**config.mk**
```make
export PLATFORM = ihp-sg13g2
export DESIGN_NAME = fare_vending_fsm
export DESIGN_NICKNAME = d
export VERILOG_FILES = /design/src/rtl/fare_vending_fsm.sv
export SDC_FILE = /design/constraint.sdc
export NUM_CORES = 1
export LEC_CHECK = 0
export BUFFER_PORTS_ARGS = -buffer_cell sg13g2_buf_2
export CORE_AREA = 18 18 84 151
export CTS_CLUSTER_DIAMETER = 150
export DETAILED_ROUTE_END_ITERATION = 12
export DIE_AREA = 0 0 102 169
export PLACE_DENSITY = 0.71
export SYNTH_ARGS = -nofsm -noshare
export SYNTH_HDL_FRONTEND = slang
export SYNTH_SLANG_ARGS = --single-unit
```
**constraint.sdc**
```tcl
create_clock -name clock_i -period 2.2 [get_ports clock_i]
set_clock_uncertainty 0.2 [all_clocks]
set_input_delay 0.22 -clock clock_i [delete_from_list [all_inputs] [get_ports clock_i]]
set_output_delay 0.22 -clock clock_i [all_outputs]
set_load 0.05 [all_outputs]
```
**src/rtl/fare_vending_fsm.sv**
```systemverilog
// ---------------------------------------------------------------------------
// fare_vending_fsm
//
// Ticket machine controller. Bill strobes from the validator build up credit
// toward a configurable fare. Reaching the fare issues a ticket. Cancel, an
// inactivity timeout, or (in the default build) an overpayment returns the
// escrowed bills and reports the refund amount.
//
// Build option: define FARE_CHANGE_EN to build change-making. An overpayment
// then dispenses a ticket and follows it with a one-cycle change pulse that
// carries the change amount. Without the macro, the CHANGE state is not built
// and change_o / changeAmt_o are tied to zero.
//
// Parameters
//   PRICE     fare in dollars (>= 5)
//   CREDIT_W  width of the credit/amount buses (PRICE+19 < 2**CREDIT_W)
//   TIMEOUT   idle cycles in CREDIT before an automatic refund (0 = off)
//
// Ports
//   clock_i      rising-edge clock
//   clear_i      synchronous active-high reset
//   five_i       $5 bill strobe
//   ten_i        $10 bill strobe
//   twenty_i     $20 bill strobe
//   cancel_i     customer abort, refunds all credit
//   ready_o      bills are being accepted (READY or CREDIT)
//   bill_o       transaction in progress (CREDIT)
//   dispense_o   one-cycle pulse, issue one ticket
//   return_o     one-cycle pulse, return escrowed bills
//   change_o     one-cycle pulse, pay out change
//   credit_o     accumulated credit
//   refundAmt_o  amount being returned while return_o=1, else 0
//   changeAmt_o  change being paid while change_o=1, else 0
// ---------------------------------------------------------------------------
module fare_vending_fsm #(
    parameter int PRICE    = 40,
    parameter int CREDIT_W = 8,
    parameter int TIMEOUT  = 1000
) (
    input  logic                clock_i,
    input  logic                clear_i,
    input  logic                five_i,
    input  logic                ten_i,
    input  logic                twenty_i,
    input  logic                cancel_i,
    output logic                ready_o,
    output logic                bill_o,
    output logic                dispense_o,
    output logic                return_o,
    output logic                change_o,
    output logic [CREDIT_W-1:0] credit_o,
    output logic [CREDIT_W-1:0] refundAmt_o,
    output logic [CREDIT_W-1:0] changeAmt_o
);

    // The timer only has to reach TIMEOUT-1, because the edge that sees
    // TIMEOUT-1 is the TIMEOUT-th idle edge after the last accepted bill.
    localparam int TW = (TIMEOUT > 1) ? $clog2(TIMEOUT) : 1;
    localparam logic [TW-1:0] TLIMIT = TW'((TIMEOUT > 0) ? TIMEOUT - 1 : 0);
    localparam logic [CREDIT_W-1:0] PRICE_C = CREDIT_W'(PRICE);

    typedef enum logic [2:0] {
        ST_READY,
        ST_CREDIT,
        ST_DISPENSE,
        ST_RETURN
`ifdef FARE_CHANGE_EN
        , ST_CHANGE
`endif
    } state_t;

    state_t              state_q;
    logic [CREDIT_W-1:0] credit_q;
    logic [CREDIT_W-1:0] refundAmt_q;
    logic [TW-1:0]       timer_q;
`ifdef FARE_CHANGE_EN
    logic [CREDIT_W-1:0] changeOwed_q;
    logic [CREDIT_W-1:0] changeAmt_q;
`endif

    logic [CREDIT_W-1:0] billAmt;
    logic                billValid;
    logic [CREDIT_W-1:0] newCredit;
    logic                timeoutHit;

    // Bill decode. Only one bill is credited per cycle, with priority
    // Ten > Twenty > Five. The other strobes in that cycle are dropped.
    always_comb begin
        billAmt = '0;
        if (ten_i) begin
            billAmt = CREDIT_W'(10);
        end else if (twenty_i) begin
            billAmt = CREDIT_W'(20);
        end else if (five_i) begin
            billAmt = CREDIT_W'(5);
        end
    end

    assign billValid  = five_i | ten_i | twenty_i;
    assign newCredit  = credit_q + billAmt;
    assign timeoutHit = (TIMEOUT != 0) && (timer_q == TLIMIT);

    // Main controller. Credit holds the amount paid through the DISPENSE or
    // RETURN cycle and is cleared on the way back to READY. The refund and
    // change amounts are loaded only on entry to their pulse state, so each
    // amount output is already zero outside its pulse.
    always_ff @(posedge clock_i) begin
        if (clear_i) begin
            state_q      <= ST_READY;
            credit_q     <= '0;
            refundAmt_q  <= '0;
            timer_q      <= '0;
`ifdef FARE_CHANGE_EN
            changeOwed_q <= '0;
            changeAmt_q  <= '0;
`endif
        end else begin
            case (state_q)
                ST_READY, ST_CREDIT: begin
                    if (state_q == ST_CREDIT && cancel_i) begin
                        state_q     <= ST_RETURN;
                        refundAmt_q <= credit_q;
                    end else if (billValid) begin
                        timer_q  <= '0;
                        credit_q <= newCredit;
                        if (newCredit < PRICE_C) begin
                            state_q <= ST_CREDIT;
                        end else if (newCredit == PRICE_C) begin
                            state_q <= ST_DISPENSE;
                        end else begin
`ifdef FARE_CHANGE_EN
                            state_q      <= ST_DISPENSE;
                            changeOwed_q <= newCredit - PRICE_C;
`else
                            state_q     <= ST_RETURN;
                            refundAmt_q <= newCredit;
`endif
                        end
                    end else if (state_q == ST_CREDIT && timeoutHit) begin
                        state_q     <= ST_RETURN;
                        refundAmt_q <= credit_q;
                    end else if (state_q == ST_CREDIT && TIMEOUT != 0) begin
                        timer_q <= timer_q + 1'b1;
                    end
                end
                ST_DISPENSE: begin
                    credit_q <= '0;
`ifdef FARE_CHANGE_EN
                    if (changeOwed_q != '0) begin
                        state_q      <= ST_CHANGE;
                        changeAmt_q  <= changeOwed_q;
                        changeOwed_q <= '0;
                    end else begin
                        state_q <= ST_READY;
                    end
`else
                    state_q <= ST_READY;
`endif
                end
                ST_RETURN: begin
                    state_q     <= ST_READY;
                    credit_q    <= '0;
                    refundAmt_q <= '0;
                    timer_q     <= '0;
                end
`ifdef FARE_CHANGE_EN
                ST_CHANGE: begin
                    state_q     <= ST_READY;
                    changeAmt_q <= '0;
                end
`endif
                default: begin
                    state_q <= ST_READY;
                end
            endcase
        end
    end

    assign ready_o     = (state_q == ST_READY) || (state_q == ST_CREDIT);
    assign bill_o      = (state_q == ST_CREDIT);
    assign dispense_o  = (state_q == ST_DISPENSE);
    assign return_o    = (state_q == ST_RETURN);
    assign credit_o    = credit_q;
    assign refundAmt_o = refundAmt_q;
`ifdef FARE_CHANGE_EN
    assign change_o    = (state_q == ST_CHANGE);
    assign changeAmt_o = changeAmt_q;
`else
    assign change_o    = 1'b0;
    assign changeAmt_o = '0;
`endif

endmodule

```
# After elaboration in Yosys (flattened, before gate mapping)
# Index checks and enable logic that the tools add are counted.
# classes
n_lt_le_gt_ge,1
add_sub_neg,2
mux,22
n_eq_ne,12
n_reduce_logical,15
n_bitwise,3
# op_table
cell,n
$mux W8,8
$mux W10,4
$pmux W8 S2,2
$pmux W10 S2,1
$ne A4 B4 Y1 const B,3
$add A10 B1 Y10 const B,1
$eq A10 B10 Y1 const B,1
$mux W3,3
$add A8 B8 Y8,1
$eq A8 B6 Y1 const B,1
$lt A8 B6 Y1 const B,1
$reduce_and A4 Y1,2
$eq A3 B2 Y1 const B,2
$ne A3 B3 Y1 const B,2
$reduce_bool A2 Y1,3
$reduce_or A2 Y1,3
$mux W5,1
$mux W2,2
$ne A2 B2 Y1 const B,2
$eq A3 B1 Y1 const B,1
$logic_not A3 Y1,1
$reduce_and A3 Y1,1
$reduce_bool A3 Y1,1
$reduce_or A3 Y1,1
5 further kinds,7
# totals
elab_cells,60
regBits,29
in_bits,6
output_inout_bits,29

# Logic depth before layout (Yosys ltp)
# depth
word_depth,10
depth_mapped,11
ltp_nobuf,8

# Least setup slack after synthesis
# Ideal clock, no wire load.
# synth_path
path_kind,reg-to-reg
startpoint,register credit_q[1] (netlist: credit_o[1])
endpoint,register refundAmt_q[0] (netlist: refundAmt_o[0])
period_less_slack_ns,2.060
path_buffers,3
path_stages_with_launch,12
t_arrival_ns,1.742
setup_ns,0.118
required_ns,1.882
path_slack_ns,0.140
path_cell_list,dfrbpq_1 buf_8 and3_2 or3_1 buf_8 nand3b_1 a221oi_1 mux2_2 nand2_2 nand3_1 buf_4 mux2_1
# synth_between
elab_chain_cells,4
word_cells_on_any_way,6
cone_classes,1 x add/sub; 1 x order compare; 3 x eq/ne; 1 x reduce/logical
# synth_rtl
element,line_no,source
"start, declared",73,logic [CREDIT_W-1:0] credit_q;
"start signal, assigned",125,credit_q <= newCredit;
$add A8 B8 Y8 *,100,assign newCredit = credit_q + billAmt;
$lt A8 B6 Y1 / $eq A8 B6 Y1 (equally long branches),"126, 128",
$ne A4 B4 Y1 (no source line),--,
$reduce_and A4 Y1 (no source line) *,--,
"end signal, assigned",122,refundAmt_q <= credit_q;
"end signal, assigned",136,refundAmt_q <= newCredit;
"end signal, assigned",141,refundAmt_q <= credit_q;
"end, declared",74,logic [CREDIT_W-1:0] refundAmt_q;
# Every way passes the cells marked *; elsewhere a longest branch is shown, timed or not.
# A chain may end at the register's enable or synchronous reset.

# Final worst setup path
# layout_path
startpoint,register credit_q[2] (netlist: credit_o[2])
endpoint,register refundAmt_q[3] (netlist: refundAmt_o[3])
# layout_between
elab_chain_cells,6
word_cells_on_any_way,11
cone_classes,1 x add/sub; 1 x order compare; 3 x eq/ne; 5 x mux; 1 x reduce/logical
# layout_rtl
element,line_no
$add A8 B8 Y8 *,100
branches (longest 5 deep; another with $lt A8 B6 Y1),--
# Mark *: on every way between the ends. The select of a mux whose other input is x is not followed.

==> summary.md <==
| Metric | Value |
|---|---|
| Status | finished, final reports clean |
| Area after DPL | 0.004055 sq mm |
| Vias per cell | around 5.8 |
| Data arrival time of the critical path | 1.84 ns |
| Final WL | 7.104 mm |
| N_diodes | 0 |
| Post-DP HPWL | just under 6 mm |
| Kind of critical path | flop to flop |
| Synth top area share | 0.3701 |
| Synthesized area per cell | 14.20 sq um |
| Mapped Area | 0.003707 sq mm |
| CP endpoint kind | flop |
| Antenna violations before repair | 0 |
| Final min period | 1.961 ns |
| Max FO, Critical Path | 6 |
| # rows | 34 |
| Top post-synthesis cells by area | dfrbpq_1, nor2_1, xor2_1 |
| Yosys top cell by area | dfrbpq_1 |
| Yosys cell types | 36 |
| Worst-path clk slew | around 0.050 ns |
| Final slew viol count | 0 |
| I/O pin count | 35 |
| Num CTS Buffers | 5 |
| P_leak | 278.8 nW |
| Die height | 169 um |
| # nets final | 326 |
| Measured slew at the worst slew-check pin | 0.2791 ns |
| Area growth, synth to finish | 11.36% |
| Fin area | just over 0.004 sq mm |
| Max-fanout violation count | 0 |
| Ys Warns | 1 |
| GRT Util Overall | 0.05936 |
| DR WL/cell | 22.34 um |
| Drt pass-1 iters | 4 |
| Total gr overflow | 0 |
| Final std cells w/o fill | 318 |
| Startpoint Class | flop |
| CTS tree | built |
| Post-Route Setup TNS | 0 ns |
| Crit-path slowest cell | dfrbpq_1 |
| Max-cap violation count | 0 |
| Placed insts | about 310 |
| Commonest non-fill, non-tap cell in the layout | nor2_1 |
| Die W | roughly 100 um |
| Slowest stage delay, CP | around 0.25 ns |
| Worst path required time | 2.08 ns |
| Seq cells post-synth | 28 |
| Post-CTS setup repair buffer count | 0 |
| Hold buffers post-CTS | 0 |
| Cells after Synth | roughly 260 |
| Critical path cell sequence | and3_2, or3_1, nand3b_1, a221oi_1, mux2_2, nand2_2, nand3_1, mux2_1 |
| Placement Setup Slack | 0.04876 ns |
| Global-route wire length before repair | 11.28 mm |
| Tcrit/Tclk final | 0.8913 |
| RSZ-0062 raised after global routing | false |
| Die area | 0.01724 sq mm |
| Min setup slack post-route | 0.2392 ns |
| Tapcells inserted | 0 |
| Fraction of layout cells with a size suffix above 1 | 0.1101 |
| PwrDens | 294.6 mW/mm^2 |
| Post-synthesis sequential area ratio | 0.3701 |
| Root buffer cell | buf_4 |
| Clock sink count | 28 |
| Max Clock Freq | 510.0 MHz |
| Post-CTS Resized | 0 |
| Commonest non-fill, non-tap cells in the layout | nor2_1, dfrbpq_1, tiehi |
| Slew Limit Headroom | 0.8887 |
| Core box area | 0.008451 sq mm |
| Final setup violation count | 0 |
| Final Hold Fails | 0 |
| Drt first-iter violations | 212 |
| I/O Buffers | 25 |
| Buf+Inv Stages, Crit Path | 0 |
| Initial core utilization | 0.4386 |
| Skew-Pair Late Insertion Delay | approximately 0.20 ns |
| H-tree Lvls | 2 |
| Routability Congestion | 0.4753 |
| Primary FF master, synth | dfrbpq_1 |
| HP Class | input port to flop |
| Drt drc | 0 |
| Max VDD drop | roughly 1.5 mV |
| Routed vias | around 1800 |
| Largest net degree at the start of global routing | 9 |
| Longest Clk Path Bufs | 2 |
| Vias in the first global route | 1743 |
| Top Family by Delay on Critical Path | simple AND/OR/NAND/NOR gates |
| DRT antenna net count | 0 |
## final cells by class
cell class | count | area (sq um)
flip-flops and latches | 28 | 1372
inverters | 9 | 48.99
fillers | 527 | 4324
tie cells | 37 | 268.5
multi-input cells | 197 | 2016
repair buffers | 42 | 350.2
clock buffers | 5 | 72.58
## logic make-up after synthesis
| group | share of synthesized area |
|---|---|
| buffers and inverters | 0.08223 |
| DFF | 0.3701 |
| muxes | 0.03965 |
| other | 0.003916 |
| and+or+nand+nor | 0.2996 |
| AOI/OAI and AO/OA | 0.1145 |
| xor gates and xnor gates | 0.09007 |
## routing by layer
metal   vias up  wire length, um  GRT usage
Metal1      976                -          -
Metal3       70             2297    0.06548
Metal4        0              772   0.002844
Metal2      803             4034     0.1874
Metal5        -                0          0
## registers in the layout (all words and copies together) (netlist names)
register     flops
timer_q         10
state_q          2
refundAmt_o      8
credit_o         8
## cells in the mapped netlist (all sizes together) (3+ instances only)
library cell and number:
nand3 13, mux2 8, buf 25, or2 4, inv 9, nand2b 5, and2 5, a21oi 11
nor2b 10, a21o 5, and3 5, nand3b 3, nand4 6, dfrbpq 28, o21ai 12, a221oi 9
xor2 12, nand2 20, nor2 44, xnor2 11, nor3 6
## power by group
part	internal [mW]	switching [mW]
clock	0.0841	0.102
combinational	0.0954	0.187
sequential	0.726	0.0212
## worst register-to-register path: stages (launching register included)
cell      delay [ns]
dfrbpq_1        0.25
and3_2          0.20
or3_1           0.16
nand3b_1        0.11
a221oi_1        0.19
mux2_2          0.24
nand2_2         0.06
nand3_1         0.25
mux2_1          0.19
## per-stage QoR
stage            util  total power, mW  hold WS (ns)
2_1_floorplan       -           0.9903       0.07633
3_3_place_gp   0.4798            1.037       0.09732
3_5_place_dp   0.4798            1.040       0.09525
4_1_cts        0.4884            1.224       0.08826
5_1_grt        0.4884            1.268       0.08262
6_report       0.4884            1.216       0.09623
## path summary, 6_finish.rpt
check,from,endpoint,slack [ns],depth (start not counted)
worst max-delay path,credit_o[2],refundAmt_o[3],0.24,8
worst min-delay path,clear_i,refundAmt_o[5],0.1,3
worst max register to register,credit_o[2],refundAmt_o[3],0.24,8
worst min register to register,timer_q[9],timer_q[9],0.11,2
Note: power is estimated with default switching activity, not from simulation.
